This design was run with modified .lib files in place of the original ASAP7 PDK's. Gate delays, capacitances and power were changed (see the excerpt below), so these are not the results of the original ASAP7. The PDK's .lef, .gds and wire RC files are unchanged.

$ cat src/rtl/ram_dump_arbiter.sv
// Shares the single-port data RAM between the CPU and an end-of-run dump
// sequencer that streams words 0..DUMP_WORDS-1 to the UART, high byte first.
module ram_dump_arbiter #(
  parameter int ADDR_WIDTH  = 6,
  parameter int DATA_WIDTH  = 16,
  parameter int DUMP_WORDS  = 64,
  parameter int RAM_LATENCY = 1
) (
  input  logic                  clk,
  input  logic                  reset,
  input  logic                  cpu_done,
  input  logic                  cpu_we,
  input  logic                  cpu_re,
  input  logic [ADDR_WIDTH-1:0] cpu_addr,
  input  logic [DATA_WIDTH-1:0] cpu_wdata,
  output logic [DATA_WIDTH-1:0] cpu_rdata,
  output logic                  ram_we,
  output logic                  ram_re,
  output logic [ADDR_WIDTH-1:0] ram_addr,
  output logic [DATA_WIDTH-1:0] ram_wdata,
  input  logic [DATA_WIDTH-1:0] ram_rdata,
  output logic [7:0]            tx_data,
  output logic                  tx_valid,
  input  logic                  tx_ready,
  output logic                  dump_busy,
  output logic                  dump_done,
  output logic                  cpu_conflict
);
  // One extra counter bit so a full-RAM dump never wraps before the compare.
  localparam int              CW        = ADDR_WIDTH + 1;
  localparam logic [CW-1:0]   LAST_IDX  = CW'(DUMP_WORDS - 1);
  localparam logic [1:0]      WAIT_INIT = 2'(RAM_LATENCY - 1);

  typedef enum logic [2:0] {IDLE, READ, WAIT, SEND_HI, SEND_LO, DONE} state_t;

  state_t                 state_q;
  logic [CW-1:0]          cnt_q;
  logic [1:0]             wait_q;
  logic [DATA_WIDTH-1:0]  word_q;
  logic [7:0]             tx_data_q;
  logic                   done_q, tx_valid_q, busy_q, dump_done_q, conflict_q;
  logic                   trigger, xfer;

  assign trigger      = cpu_done & ~done_q;
  assign xfer         = tx_valid_q & tx_ready;
  assign cpu_rdata    = ram_rdata;
  assign tx_data      = tx_data_q;
  assign tx_valid     = tx_valid_q;
  assign dump_busy    = busy_q;
  assign dump_done    = dump_done_q;
  assign cpu_conflict = conflict_q;

  // CPU owns the RAM only outside the dump; its accesses are dropped otherwise.
  always_comb begin
    if (state_q == IDLE || state_q == DONE) begin
      ram_we    = cpu_we;
      ram_re    = cpu_re;
      ram_addr  = cpu_addr;
      ram_wdata = cpu_wdata;
    end else begin
      ram_we    = 1'b0;
      ram_re    = (state_q == READ);
      ram_addr  = cnt_q[ADDR_WIDTH-1:0];
      ram_wdata = '0;
    end
  end

  always_ff @(posedge clk or negedge reset) begin
    if (!reset) begin
      state_q     <= IDLE;
      cnt_q       <= '0;
      wait_q      <= '0;
      word_q      <= '0;
      tx_data_q   <= '0;
      done_q      <= 1'b0;
      tx_valid_q  <= 1'b0;
      busy_q      <= 1'b0;
      dump_done_q <= 1'b0;
      conflict_q  <= 1'b0;
    end else begin
      done_q <= cpu_done;
      if (busy_q && (cpu_we || cpu_re)) conflict_q <= 1'b1;
      case (state_q)
        IDLE: if (trigger) begin
          state_q <= READ;
          cnt_q   <= '0;
          busy_q  <= 1'b1;
        end
        READ: begin
          state_q <= WAIT;
          wait_q  <= WAIT_INIT;
        end
        WAIT: begin
          if (wait_q == 2'd0) begin
            word_q     <= ram_rdata;
            tx_data_q  <= ram_rdata[15:8];
            tx_valid_q <= 1'b1;
            state_q    <= SEND_HI;
          end else begin
            wait_q <= wait_q - 2'd1;
          end
        end
        SEND_HI: if (xfer) begin
          tx_data_q <= word_q[7:0];
          state_q   <= SEND_LO;
        end
        SEND_LO: if (xfer) begin
          tx_valid_q <= 1'b0;
          if (cnt_q == LAST_IDX) begin
            busy_q      <= 1'b0;
            dump_done_q <= 1'b1;
            state_q     <= DONE;
          end else begin
            cnt_q   <= cnt_q + 1'b1;
            state_q <= READ;
          end
        end
        DONE: if (!cpu_done) begin
          dump_done_q <= 1'b0;
          state_q     <= IDLE;
        end
        default: state_q <= IDLE;
      endcase
    end
  end
endmodule

$ cat config.mk
export PLATFORM = asap7
export DESIGN_NAME = ram_dump_arbiter
export DESIGN_NICKNAME = d
export VERILOG_FILES = /design/src/rtl/ram_dump_arbiter.sv
export SDC_FILE = /design/constraint.sdc
export NUM_CORES = 1
export LEC_CHECK = 0
export BC_NLDM_LIB_FILES = /design/modified/asap7sc7p5t_AO_RVT_FF_nldm_211120.lib /design/modified/asap7sc7p5t_INVBUF_RVT_FF_nldm_220122.lib /design/modified/asap7sc7p5t_OA_RVT_FF_nldm_211120.lib /design/modified/asap7sc7p5t_SIMPLE_RVT_FF_nldm_211120.lib /design/modified/asap7sc7p5t_SEQ_RVT_FF_nldm_220123.lib
export BUFFER_PORTS_ARGS = -buffer_cell BUFx2_ASAP7_75t_R
export CORE_MARGIN = 2
export CORE_UTILIZATION = 55
export CORNER = BC
export CTS_BUF_LIST = BUFx8_ASAP7_75t_R
export DETAILED_ROUTE_END_ITERATION = 10
export GPL_TIMING_DRIVEN = 1
export PLACE_DENSITY = 0.94
export SLEW_MARGIN = 40
export SYNTH_ARGS = -nofsm -noshare
export SYNTH_HDL_FRONTEND = slang
export SYNTH_SLANG_ARGS = --single-unit
$ cat constraint.sdc
# times in ps, capacitances in fF
create_clock -name clk -period 680 [get_ports clk]
set_clock_uncertainty 10 [all_clocks]
set_input_delay 136 -clock clk [delete_from_list [all_inputs] [get_ports clk]]
set_output_delay 136 -clock clk [all_outputs]
set_load 0.5 [all_outputs]
$ cat asap7_excerpts/config.mk
# Excerpt of asap7/config.mk
# The design's config.mk overrides what is set with ?=.
export DONT_USE_CELLS          = *x1p*_ASAP7* *xp*_ASAP7*
export DONT_USE_CELLS          += SDF* ICG*
export IO_PLACER_H             ?= M4
export IO_PLACER_V             ?= M5
export PLACE_DENSITY ?= 0.60
export MIN_ROUTING_LAYER       ?= M2
export MIN_CLK_ROUTING_LAYER   ?= M4
export MAX_ROUTING_LAYER       ?= M7
$ cat asap7_excerpts/tech.lef
# Excerpt of asap7/lef/asap7_tech_1x_201209.lef
LAYER M2
  TYPE ROUTING ;
  DIRECTION HORIZONTAL ;
  WIDTH 0.018 ;
  PITCH 0.045 0.036 ;
END M2
LAYER M3
  TYPE ROUTING ;
  DIRECTION VERTICAL ;
  PITCH 0.036 ;
  WIDTH 0.018 ;
END M3
LAYER M4
  TYPE ROUTING ;
  DIRECTION HORIZONTAL ;
  PITCH 0.048 ;
  WIDTH 0.024 ;
END M4
LAYER M5
  TYPE ROUTING ;
  DIRECTION VERTICAL ;
  PITCH 0.048 ;
  WIDTH 0.024 ;
END M5
LAYER M6
  TYPE ROUTING ;
  DIRECTION HORIZONTAL ;
  PITCH 0.064 ;
  WIDTH 0.032 ;
END M6
LAYER M7
  TYPE ROUTING ;
  DIRECTION VERTICAL ;
  PITCH 0.064 ;
  WIDTH 0.032 ;
  TYPE ROUTING ;
  DIRECTION VERTICAL ;
END M7
# Excerpt of asap7/lef/asap7sc7p5t_28_R_1x_220121a.lef
SITE asap7sc7p5t
  CLASS CORE ;
  SIZE 0.054 BY 0.270 ;
END asap7sc7p5t
$ cat asap7_excerpts/setRC.tcl
# Excerpt of asap7/setRC.tcl
# kohm/um and fF/um, for estimates until the routed wires are extracted.
set_layer_rc -layer M2 -resistance 4.62311E-02 -capacitance 1.84542E-01
set_layer_rc -layer M3 -resistance 3.63251E-02 -capacitance 1.53955E-01
set_layer_rc -layer M4 -resistance 2.03083E-02 -capacitance 1.89434E-01
set_layer_rc -layer M5 -resistance 1.93005E-02 -capacitance 1.71593E-01
set_layer_rc -layer M6 -resistance 1.18619E-02 -capacitance 1.76146E-01
set_layer_rc -layer M7 -resistance 1.25311E-02 -capacitance 1.47030E-01
set_wire_rc -signal -resistance 3.23151E-02 -capacitance 1.73323E-01
set_wire_rc -clock -resistance 5.13971E-02 -capacitance 1.44549E-01
$ cat asap7_excerpts/modified/cells.lib
/* Modified .lib (not the original ASAP7 values) */
/* An excerpt, not the whole library; the values are the modified ones that the flow read. It holds,
   for a selection of cell families, the type with the most total area after synthesis. It also
   covers part of the worst setup path after layout. Some of that path's arcs have their delay
   table, with only the index points near the path's slews and loads. Where several tables fit an
   arc's edges, the slowest sets its delay; tables that set no delay on this path are left out. The
   other tables are samples, cut to their first index points. Units and nominal conditions, the same
   in each file, are given once. Everything else is left out. */
/* /design/modified/asap7sc7p5t_AO_RVT_FF_nldm_211120.lib (modified) */
library (asap7sc7p5t_AO_RVT_FF_nldm_211120) {
  delay_model : table_lookup;
  capacitive_load_unit (1,ff);
  leakage_power_unit : "1pW";
  time_unit : "1ps";
  voltage_unit : "1V";
  input_threshold_pct_fall : 50;
  input_threshold_pct_rise : 50;
  nom_voltage : 0.77;
  output_threshold_pct_fall : 50;
  output_threshold_pct_rise : 50;
  slew_lower_threshold_pct_fall : 10;
  slew_lower_threshold_pct_rise : 10;
  slew_upper_threshold_pct_fall : 90;
  slew_upper_threshold_pct_rise : 90;
  lu_table_template (delay_template_7x7_x1) {
    variable_1 : input_net_transition;
    variable_2 : total_output_net_capacitance;
  }
  cell (AO21x1_ASAP7_75t_R) {
    area : 0.08748;
    leakage_power () {
      value : 76.274;
    }
    pin (Y) {
      direction : output;
      function : "(A1 * A2) + (B)";
      max_capacitance : 46.08;
      timing () {
        related_pin : "B";
        timing_sense : positive_unate;
        timing_type : combinational;
        when : "(!A1 * A2)";
        cell_fall (delay_template_7x7_x1) {
          index_1 ("10, 20");
          index_2 ("0.72, 1.44");
          values ( \
            "20.6089, 23.4053", \
            "23.2823, 26.1065" \
          );
        }
      }
    }
    pin (A1) {
      direction : input;
      capacitance : 0.713009;
    }
    pin (A2) {
      direction : input;
      capacitance : 0.729299;
    }
    pin (B) {
      direction : input;
      capacitance : 0.729632;
    }
  }
}
/* /design/modified/asap7sc7p5t_INVBUF_RVT_FF_nldm_220122.lib (modified) */
library (asap7sc7p5t_INVBUF_RVT_FF_nldm_211120) {
  lu_table_template (delay_template_7x7_x1) {
    variable_1 : input_net_transition;
    variable_2 : total_output_net_capacitance;
  }
  cell (BUFx2_ASAP7_75t_R) {
    area : 0.0729;
    leakage_power () {
      value : 91.3275;
    }
    pin (Y) {
      direction : output;
      function : "A";
      max_capacitance : 92.16;
      timing () {
        related_pin : "A";
        timing_sense : positive_unate;
        timing_type : combinational;
        cell_fall (delay_template_7x7_x1) {
          index_1 ("10, 20, 40");
          index_2 ("1.44, 2.88");
          values ( \
            "22.8502, 26.2126", \
            "27.6011, 30.9767", \
            "34.8279, 38.4002" \
          );
        }
      }
    }
    pin (A) {
      direction : input;
      capacitance : 0.68091;
    }
  }
  cell (INVx1_ASAP7_75t_R) {
    area : 0.04374;
    leakage_power () {
      value : 19.2436;
    }
    pin (Y) {
      direction : output;
      function : "!A";
      max_capacitance : 46.08;
      timing () {
        related_pin : "A";
        timing_sense : negative_unate;
        timing_type : combinational;
        cell_rise (delay_template_7x7_x1) {
          index_1 ("5, 10");
          index_2 ("0.72, 1.44, 2.88");
          values ( \
            "5.35398, 7.38976, 11.3761", \
            "6.87759, 9.12331, 13.0917" \
          );
        }
      }
    }
    pin (A) {
      direction : input;
      capacitance : 0.676879;
    }
  }
}
/* /design/modified/asap7sc7p5t_OA_RVT_FF_nldm_211120.lib (modified) */
library (asap7sc7p5t_OA_RVT_FF_nldm_211120) {
  lu_table_template (delay_template_7x7_x1) {
    variable_1 : input_net_transition;
    variable_2 : total_output_net_capacitance;
  }
  cell (OA211x2_ASAP7_75t_R) {
    area : 0.11664;
    leakage_power () {
      value : 93.3895;
    }
    pin (Y) {
      direction : output;
      function : "(A1 * B * C) + (A2 * B * C)";
      max_capacitance : 92.16;
      timing () {
        related_pin : "A1";
        timing_sense : positive_unate;
        timing_type : combinational;
        cell_rise (delay_template_7x7_x1) {
          index_1 ("5, 10");
          index_2 ("1.44, 2.88, 5.76");
          values ( \
            "22.2629, 25.58, 31.0587", \
            "23.8955, 27.1026, 32.6077" \
          );
        }
      }
    }
    pin (A1) {
      direction : input;
      capacitance : 0.600694;
    }
    pin (A2) {
      direction : input;
      capacitance : 0.633165;
    }
    pin (B) {
      direction : input;
      capacitance : 0.485089;
    }
    pin (C) {
      direction : input;
      capacitance : 0.49646;
    }
  }
}
/* /design/modified/asap7sc7p5t_SIMPLE_RVT_FF_nldm_211120.lib (modified) */
library (asap7sc7p5t_SIMPLE_RVT_FF_nldm_250407) {
  lu_table_template (delay_template_7x7) {
    variable_1 : input_net_transition;
    variable_2 : total_output_net_capacitance;
  }
  power_lut_template (power_template_7x7) {
    variable_1 : input_transition_time;
    variable_2 : total_output_net_capacitance;
  }
  cell (AND2x2_ASAP7_75t_R) {
    area : 0.08748;
    pin (Y) {
      direction : output;
      function : "(A * B)";
      max_capacitance : 92.16;
      timing () {
        related_pin : "B";
        timing_sense : positive_unate;
        timing_type : combinational;
        cell_rise (delay_template_7x7) {
          index_1 ("40, 80");
          index_2 ("5.76, 11.52, 23.04");
          values ( \
            "44.603, 56.8999, 80.4044", \
            "51.7432, 63.9896, 87.5801" \
          );
        }
      }
    }
    pin (A) {
      direction : input;
      capacitance : 0.797393;
    }
    pin (B) {
      direction : input;
      capacitance : 0.813586;
    }
  }
  cell (AND3x1_ASAP7_75t_R) {
    area : 0.08748;
    cell_leakage_power : 48.3617;
    leakage_power () {
      value : 48.3617;
    }
    pin (Y) {
      direction : output;
      function : "(A * B * C)";
      max_capacitance : 46.08;
      internal_power () {
        related_pin : "C";
        rise_power (power_template_7x7) {
          index_1 ("5, 10, 20");
          index_2 ("0.72, 1.44, 2.88");
          values ( \
            "0.409201, 0.420314, 0.433723", \
            "0.397135, 0.408128, 0.421579", \
            "0.38594, 0.393132, 0.405114" \
          );
        }
      }
    }
    pin (A) {
      direction : input;
      capacitance : 0.921184;
    }
    pin (B) {
      direction : input;
      capacitance : 0.86355;
    }
    pin (C) {
      direction : input;
      capacitance : 0.910038;
    }
  }
  cell (MAJx2_ASAP7_75t_R) {
    area : 0.13122;
    cell_leakage_power : 161.507;
    leakage_power () {
      value : 161.507;
    }
    pin (Y) {
      direction : output;
      function : "(A * B) + (A * C) + (B * C)";
      max_capacitance : 92.16;
      timing () {
        related_pin : "A";
        timing_sense : positive_unate;
        timing_type : combinational;
        cell_rise (delay_template_7x7) {
          index_1 ("5, 10");
          index_2 ("1.44, 2.88, 5.76");
          values ( \
            "20.095, 23.2039, 28.5224", \
            "21.8414, 24.9456, 30.2512" \
          );
        }
      }
    }
    pin (A) {
      direction : input;
      capacitance : 0.7393;
    }
    pin (B) {
      direction : input;
      capacitance : 1.40078;
    }
    pin (C) {
      direction : input;
      capacitance : 1.20631;
    }
  }
  cell (NAND2x1_ASAP7_75t_R) {
    area : 0.08748;
    cell_leakage_power : 70.8321;
    leakage_power () {
      value : 70.8321;
    }
    pin (Y) {
      direction : output;
      function : "(!A) + (!B)";
      max_capacitance : 46.08;
      timing () {
        related_pin : "A";
        timing_sense : negative_unate;
        timing_type : combinational;
        cell_rise (delay_template_7x7) {
          index_1 ("5, 10");
          index_2 ("0.72, 1.44, 2.88");
          values ( \
            "8.91818, 11.2208, 15.6967", \
            "10.8031, 13.1194, 17.6258" \
          );
        }
      }
    }
    pin (A) {
      direction : input;
      capacitance : 1.60768;
    }
    pin (B) {
      direction : input;
      capacitance : 1.61002;
    }
  }
  cell (NOR2x1_ASAP7_75t_R) {
    area : 0.08748;
    cell_leakage_power : 43.1205;
    leakage_power () {
      value : 43.1205;
    }
    pin (Y) {
      direction : output;
      function : "(!A * !B)";
      max_capacitance : 46.08;
      timing () {
        related_pin : "B";
        timing_sense : negative_unate;
        timing_type : combinational;
        cell_fall (delay_template_7x7) {
          index_1 ("40, 80, 160");
          index_2 ("0.72, 1.44, 2.88");
          values ( \
            "10.4492, 13.6459, 18.807", \
            "13.3167, 17.5224, 24.3071", \
            "17.1553, 22.7001, 31.5644" \
          );
        }
      }
      internal_power () {
        related_pin : "B";
        rise_power (power_template_7x7) {
          index_1 ("5, 10");
          index_2 ("0.72, 1.44, 2.88");
          values ( \
            "0.792577, 0.810893, 0.825625", \
            "0.772212, 0.787402, 0.80742" \
          );
        }
      }
    }
    pin (A) {
      direction : input;
      capacitance : 1.43806;
    }
    pin (B) {
      direction : input;
      capacitance : 1.45753;
    }
  }
  cell (OR5x1_ASAP7_75t_R) {
    area : 0.11664;
    cell_leakage_power : 67.157;
    leakage_power () {
      value : 67.157;
    }
    pin (Y) {
      direction : output;
      function : "(A) + (B) + (C) + (D) + (E)";
      max_capacitance : 46.08;
      timing () {
        related_pin : "A";
        timing_sense : positive_unate;
        timing_type : combinational;
        cell_rise (delay_template_7x7) {
          index_1 ("5, 10, 20");
          index_2 ("0.72, 1.44");
          values ( \
            "11.6962, 13.7859", \
            "13.1783, 15.2677", \
            "15.63, 17.7418" \
          );
        }
      }
    }
    pin (A) {
      direction : input;
      capacitance : 0.765909;
    }
    pin (B) {
      direction : input;
      capacitance : 0.705345;
    }
    pin (C) {
      direction : input;
      capacitance : 0.70264;
    }
    pin (D) {
      direction : input;
      capacitance : 0.703188;
    }
    pin (E) {
      direction : input;
      capacitance : 0.758226;
    }
  }
  cell (TIEHIx1_ASAP7_75t_R) {
    area : 0.04374;
    cell_leakage_power : 0.916737;
    leakage_power () {
      value : 0.916737;
    }
    pin (H) {
      direction : output;
      function : "1";
    }
  }
  cell (XNOR2x2_ASAP7_75t_R) {
    area : 0.16038;
    cell_leakage_power : 135.841;
    leakage_power () {
      value : 135.841;
    }
    pin (Y) {
      direction : output;
      function : "(A * B) + (!A * !B)";
      max_capacitance : 92.16;
      timing () {
        related_pin : "B";
        timing_sense : non_unate;
        timing_type : combinational;
        cell_rise (delay_template_7x7) {
          index_1 ("80, 160");
          index_2 ("5.76, 11.52, 23.04, 46.08");
          values ( \
            "35.1877, 42.0804, 55.6727, 82.6844", \
            "41.8494, 48.7518, 62.3224, 89.4085" \
          );
        }
      }
    }
    pin (A) {
      direction : input;
      capacitance : 1.19046;
    }
    pin (B) {
      direction : input;
      capacitance : 1.11577;
    }
  }
}
/* /design/modified/asap7sc7p5t_SEQ_RVT_FF_nldm_220123.lib (modified) */
library (asap7sc7p5t_SEQ_RVT_FF_nldm_220123) {
  lu_table_template (delay_template_7x7) {
    variable_1 : input_net_transition;
    variable_2 : total_output_net_capacitance;
  }
  power_lut_template (passive_power_template_7x1) {
    variable_1 : input_transition_time;
  }
  cell (DFFASRHQNx1_ASAP7_75t_R) {
    area : 0.37908;
    leakage_power () {
      value : 118.216;
    }
    pin (QN) {
      direction : output;
      function : "IQN";
      max_capacitance : 46.08;
      timing () {
        related_pin : "CLK";
        timing_sense : non_unate;
        timing_type : rising_edge;
        cell_rise (delay_template_7x7) {
          index_1 ("5, 10, 20, 40");
          index_2 ("11.52, 23.04");
          values ( \
            "89.8335, 128.005", \
            "91.7717, 129.861", \
            "95.1252, 133.216", \
            "99.9872, 138.101" \
          );
        }
      }
    }
    pin (CLK) {
      direction : input;
      capacitance : 0.598751;
      internal_power () {
        when : "(!D * !RESETN * !SETN * !QN)";
        rise_power (passive_power_template_7x1) {
          index_1 ("5, 10");
          values ( \
            "0.277635, 0.273618" \
          );
        }
      }
    }
    pin (D) {
      direction : input;
      capacitance : 0.741881;
    }
    pin (RESETN) {
      direction : input;
      capacitance : 0.955462;
    }
    pin (SETN) {
      direction : input;
      capacitance : 1.38571;
    }
    ff (IQN,IQNN) {
      clear : "!SETN";
      clocked_on : "CLK";
      next_state : "!D";
      preset : "!RESETN";
    }
  }
}
Results with the modified .lib:
-- Use of the excerpt's cells after synthesis
- instances and area (cell type ; count ; area (sq um)):
    DFFASRHQNx1 ; 33 ; 12.510
    AND3x1 ; 19 ; 1.662
    NOR2x1 ; 19 ; 1.662
    AO21x1 ; 18 ; 1.575
    BUFx2 ; 20 ; 1.458
    INVx1 ; 28 ; 1.225
    NAND2x1 ; 13 ; 1.137
    OA211x2 ; 8 ; 0.933
    AND2x2 ; 7 ; 0.612
    OR5x1 ; 3 ; 0.350
    XNOR2x2 ; 1 ; 0.160
    MAJx2 ; 1 ; 0.131
    TIEHIx1 ; 1 ; 0.044
    types not in the excerpt (26) ; 57 ; 7.290
    all cells ; 228 ; 30.749

-- Cell delays on the worst setup path of the routed design
Loads are pin plus wire capacitance. Wire resistance can move a delay away from a plain table lookup.
- kind: register to output
- clock arrival at the launching flip-flop: 57.4 ps
- arcs (cell type ; timing arc ; edge in and out ; input wire delay (ps) ; input slew (ps) ; output load (fF) ; cell delay (ps) ; output arrival (ps)):
    DFFASRHQNx1 ; CLK to QN ; rise to rise ; 0.0 ; 17.9 ; 16.13 ; 108.7 ; 166.0
    XNOR2x2 ; B to Y ; rise to rise ; 1.9 ; 133.1 ; 18.18 ; 52.4 ; 220.3
    AND2x2 ; B to Y ; rise to rise ; 1.6 ; 56.5 ; 14.36 ; 64.8 ; 286.7
    NOR2x1 ; B to Y ; rise to fall ; 1.3 ; 75.3 ; 0.88 ; 13.8 ; 301.9
    AO21x1 ; B to Y ; fall to fall ; 0.1 ; 16.8 ; 0.87 ; 23.0 ; 325.0
    BUFx2 ; A to Y ; fall to fall ; 0.1 ; 11.7 ; 0.77 ; 22.1 ; 347.1
- data arrival time: 347.2 ps
- data required time: 534.0 ps
- slack: 186.8 ps

Results with the modified .lib:
==> results.cfg <==
[status]
outcome = completed

[global_route]
grt_first_pass_wirelength_um = 1170
global_route.usage.m3_pct = 14.0
first_global_vias = 2325
grt_overflow_total = 0
grt-busiest-layer = M3
m4_usage_pct = 1.94
m2_usage_pct = 11.9
largest_net_degree_at_the_start_of_global_routing = 34
gr-usage-all-layers_pct = 6.76

[clock_network]
tritoncts = built
clock_tree.htree_level_count = 2
cts_hold_buf = 0
skew_pair_late_insertion_delay_ps = 57
post_cts_resize_count = 0
cts.clk_slew.worst_paths_ps = 18
ctsRootBufferMaster = BUFx8
cts-root-to-sink-buffers = 2
cts_inserted_buffers = 5
cts.sinks = 33
cts.repair_timing.setup_buffer_count = 0

[setup_path]
reg2reg_depth = 5
critPathTopFamily = flip-flops
number_of_buffer_and_inverter_stages_on_the_critical_path = 1
rrSetupSlack_ps = 335
crit-reg2reg-capture = word_q[5]
timing.critical_path.slowest_cell_delay_ps = 109
data_arrival_time_of_the_worst_path_ps = 347
worst_r2r_startpoint = state_q[1]
timing.critical_path.to_type = output port
required_ps = 534
path_max_fanout = 18
timing.critical_path.from_type = register
critPathSlowestCell = DFFASRHQNx1
critical_path.cell_chain = XNOR2x2 -> AND2x2 -> NOR2x1 -> AO21x1 -> BUFx2
cp_class = register to output port

[yosys]
library_cells_used_by_synthesis = 39
synth.cells.most_frequent = DFFASRHQNx1, INVx1, BUFx2, AND3x1, NOR2x1
seq_area_frac_synth_pct = 40.7
number_of_synthesized_register_bits = 33
synth_top_cell_by_area = DFFASRHQNx1
yosys-top-cells-area = DFFASRHQNx1, AND3x1, NOR2x1, AO21x1, BUFx2
synth.cell_area_sq_um = 30.7
flip_flop_cell_with_the_highest_count_after_synthesis = DFFASRHQNx1
synth_top_area_share_pct = 40.7
post_synthesis_instance_total = 228
synth-async-reset-ratio_pct = 100
yosys_warnings = 1
synthesis.area_per_instance_sq_um = 0.135
yosysMostFrequentCell = DFFASRHQNx1

[timing]
final.period_utilization_pct = 72.5
fmaxAchievable_mhz = 2030
setup-tns-final_ps = 0
worstMarginPinSlew_ps = 137
finalWorstPathRequiredPeriod_ps = 493
setup_viol = 0
grt_setup_unrepaired = false
timing.max_slew.rel_slack_pct = 57.3
timing.final.max_slew_violations = 0
timing.final.hold_violations = 0

[finish]
fillers = 271
post_route_cells_drive_above_1_share_pct = 42.4
synthToLayoutAreaGrowth_pct = 28.8
design.final.nets = 383
antenna_diode_count = 0

[floorplan]
floorplan.initialDensity_pct = 57.0
die_y_um = 11.5
number_of_core_rows = 27
die_area_sq_um = 132
core_sq_um = 53.9
pin_count = 96
chipWidth_um = 11.5

[pwr]
power-per-cell-area_mw_per_mm2 = 12700
vdd.ir_drop.worst_mv = 2.92
leakage_nw = 17.8
design_power_total_w = 0.000504

[place]
gp_congestion = 0.558
port-buffer-count = 95
hpwl_um = 619

[routing]
post_drt_wl_per_cell_um = 1.91
viasPerCell = 6.30
vias = 2484
drt_drc_violations_left = 0
ant_nets = 0
drt_pass1_iterations = 2
iteration_0_drc_markers = 59
postRouteWirelength_um = 753

[job]
drv_cap = 0

[hold_path]
count_of_cells_along_the_worst_hold_path = 1
class_of_the_worst_hold_path = register to register
hold_path_startpoint = tx_data[3]
holdPathEnd = tx_data[3]
state kept, by name, indices dropped and copies added, names as in the netlist:
| name | count |
|---|---|
| cnt_q | 7 |
| cpu_conflict | 1 |
| done_q | 1 |
| dump_busy | 1 |
| dump_done | 1 |
| state_q | 3 |
| tx_data | 8 |
| tx_valid | 1 |
| wait_q | 2 |
| word_q | 8 |
how the worst max path moves through the flow:
stage / from / end / slack, ps / depth (start not counted)
3_3_place_gp: state_q[2] / ram_addr[1] / 257 / 5
3_5_place_dp: state_q[2] / ram_addr[5] / 253 / 5
2_1_floorplan: state_q[0] / ram_addr[3] / 296 / 6
4_1_cts: state_q[2] / ram_addr[5] / 189 / 5
6_report: state_q[2] / ram_addr[5] / 187 / 5
5_1_grt: state_q[2] / ram_addr[1] / 175 / 5
routing by layer:
metal	routed length, um	vias up
M3	379	211
M4	68	83
M1	-	939
M6	0	0
M2	215	1251
M5	90	0
M7	0	-
metrics by stage:
step	std cells	hold WS (ps)	cell area, sq um	setup slack, ps	util, %
after CTS	392	42.1	39.3	189	72.9
after detailed placement	384	41.8	38.3	253	70.9
after floorplan	260	37.8	32.1	296	-
final	394	41.9	39.6	187	73.5
after global placement	382	39.3	38.1	257	70.6
after global routing	394	43.0	39.6	175	73.5
final cells by class:
class / instances / area, sq um / area share [%]
Multi-Input combinational cell: 137 / 14.1 / 35.7
Sequential cell: 33 / 12.5 / 31.6
Timing Repair Buffer: 100 / 7.51 / 19.0
Tap cell: 54 / 1.57 / 3.97
Tie cell: 33 / 1.44 / 3.64
Inverter: 29 / 1.37 / 3.46
Clock buffer: 5 / 0.875 / 2.21
Clock inverter: 3 / 0.190 / 0.478
report_power, final:
group	switching (W)	total (W)	internal, W
registers	0.0000429	0.000132	0.0000894
logic	0.000142	0.000296	0.000153
clock network	0.0000306	0.0000760	0.0000454
total	0.000216	0.000504	0.000288
logic make-up after synthesis:
kind of cell / count (synthesis) / share of synthesized area (%)
DFF: 33 / 40.7
adders and majority gates: 1 / 0.427
buffers and inverters: 57 / 13.2
and+or+nand+nor: 79 / 25.3
AOI/OAI and AO/OA: 55 / 19.3
xor gates and xnor gates: 2 / 1.04
other: 1 / 0.142
layout by cell type (no fill, tap or decap), types with 2 or more instances in the layout:
cell type     n
NOR3x1        2
BUFx6f        2
NOR2x1       19
AO21x1       18
AND2x2        7
DFFASRHQNx1  33
OR3x1         2
BUFx8         5
OR5x1         3
AND4x2        2
OA211x2       8
BUFx2        95
INVx3         2
AND4x1        2
NAND2x1      13
AOI21x1      12
AND5x2        2
AO21x2        2
TIEHIx1      33
OR3x2         2
OA21x2        4
OAI21x1       6
OR2x2         3
BUFx3         2
INVx1        29
AND3x1       19
Note: power is estimated with default switching activity, not from simulation.
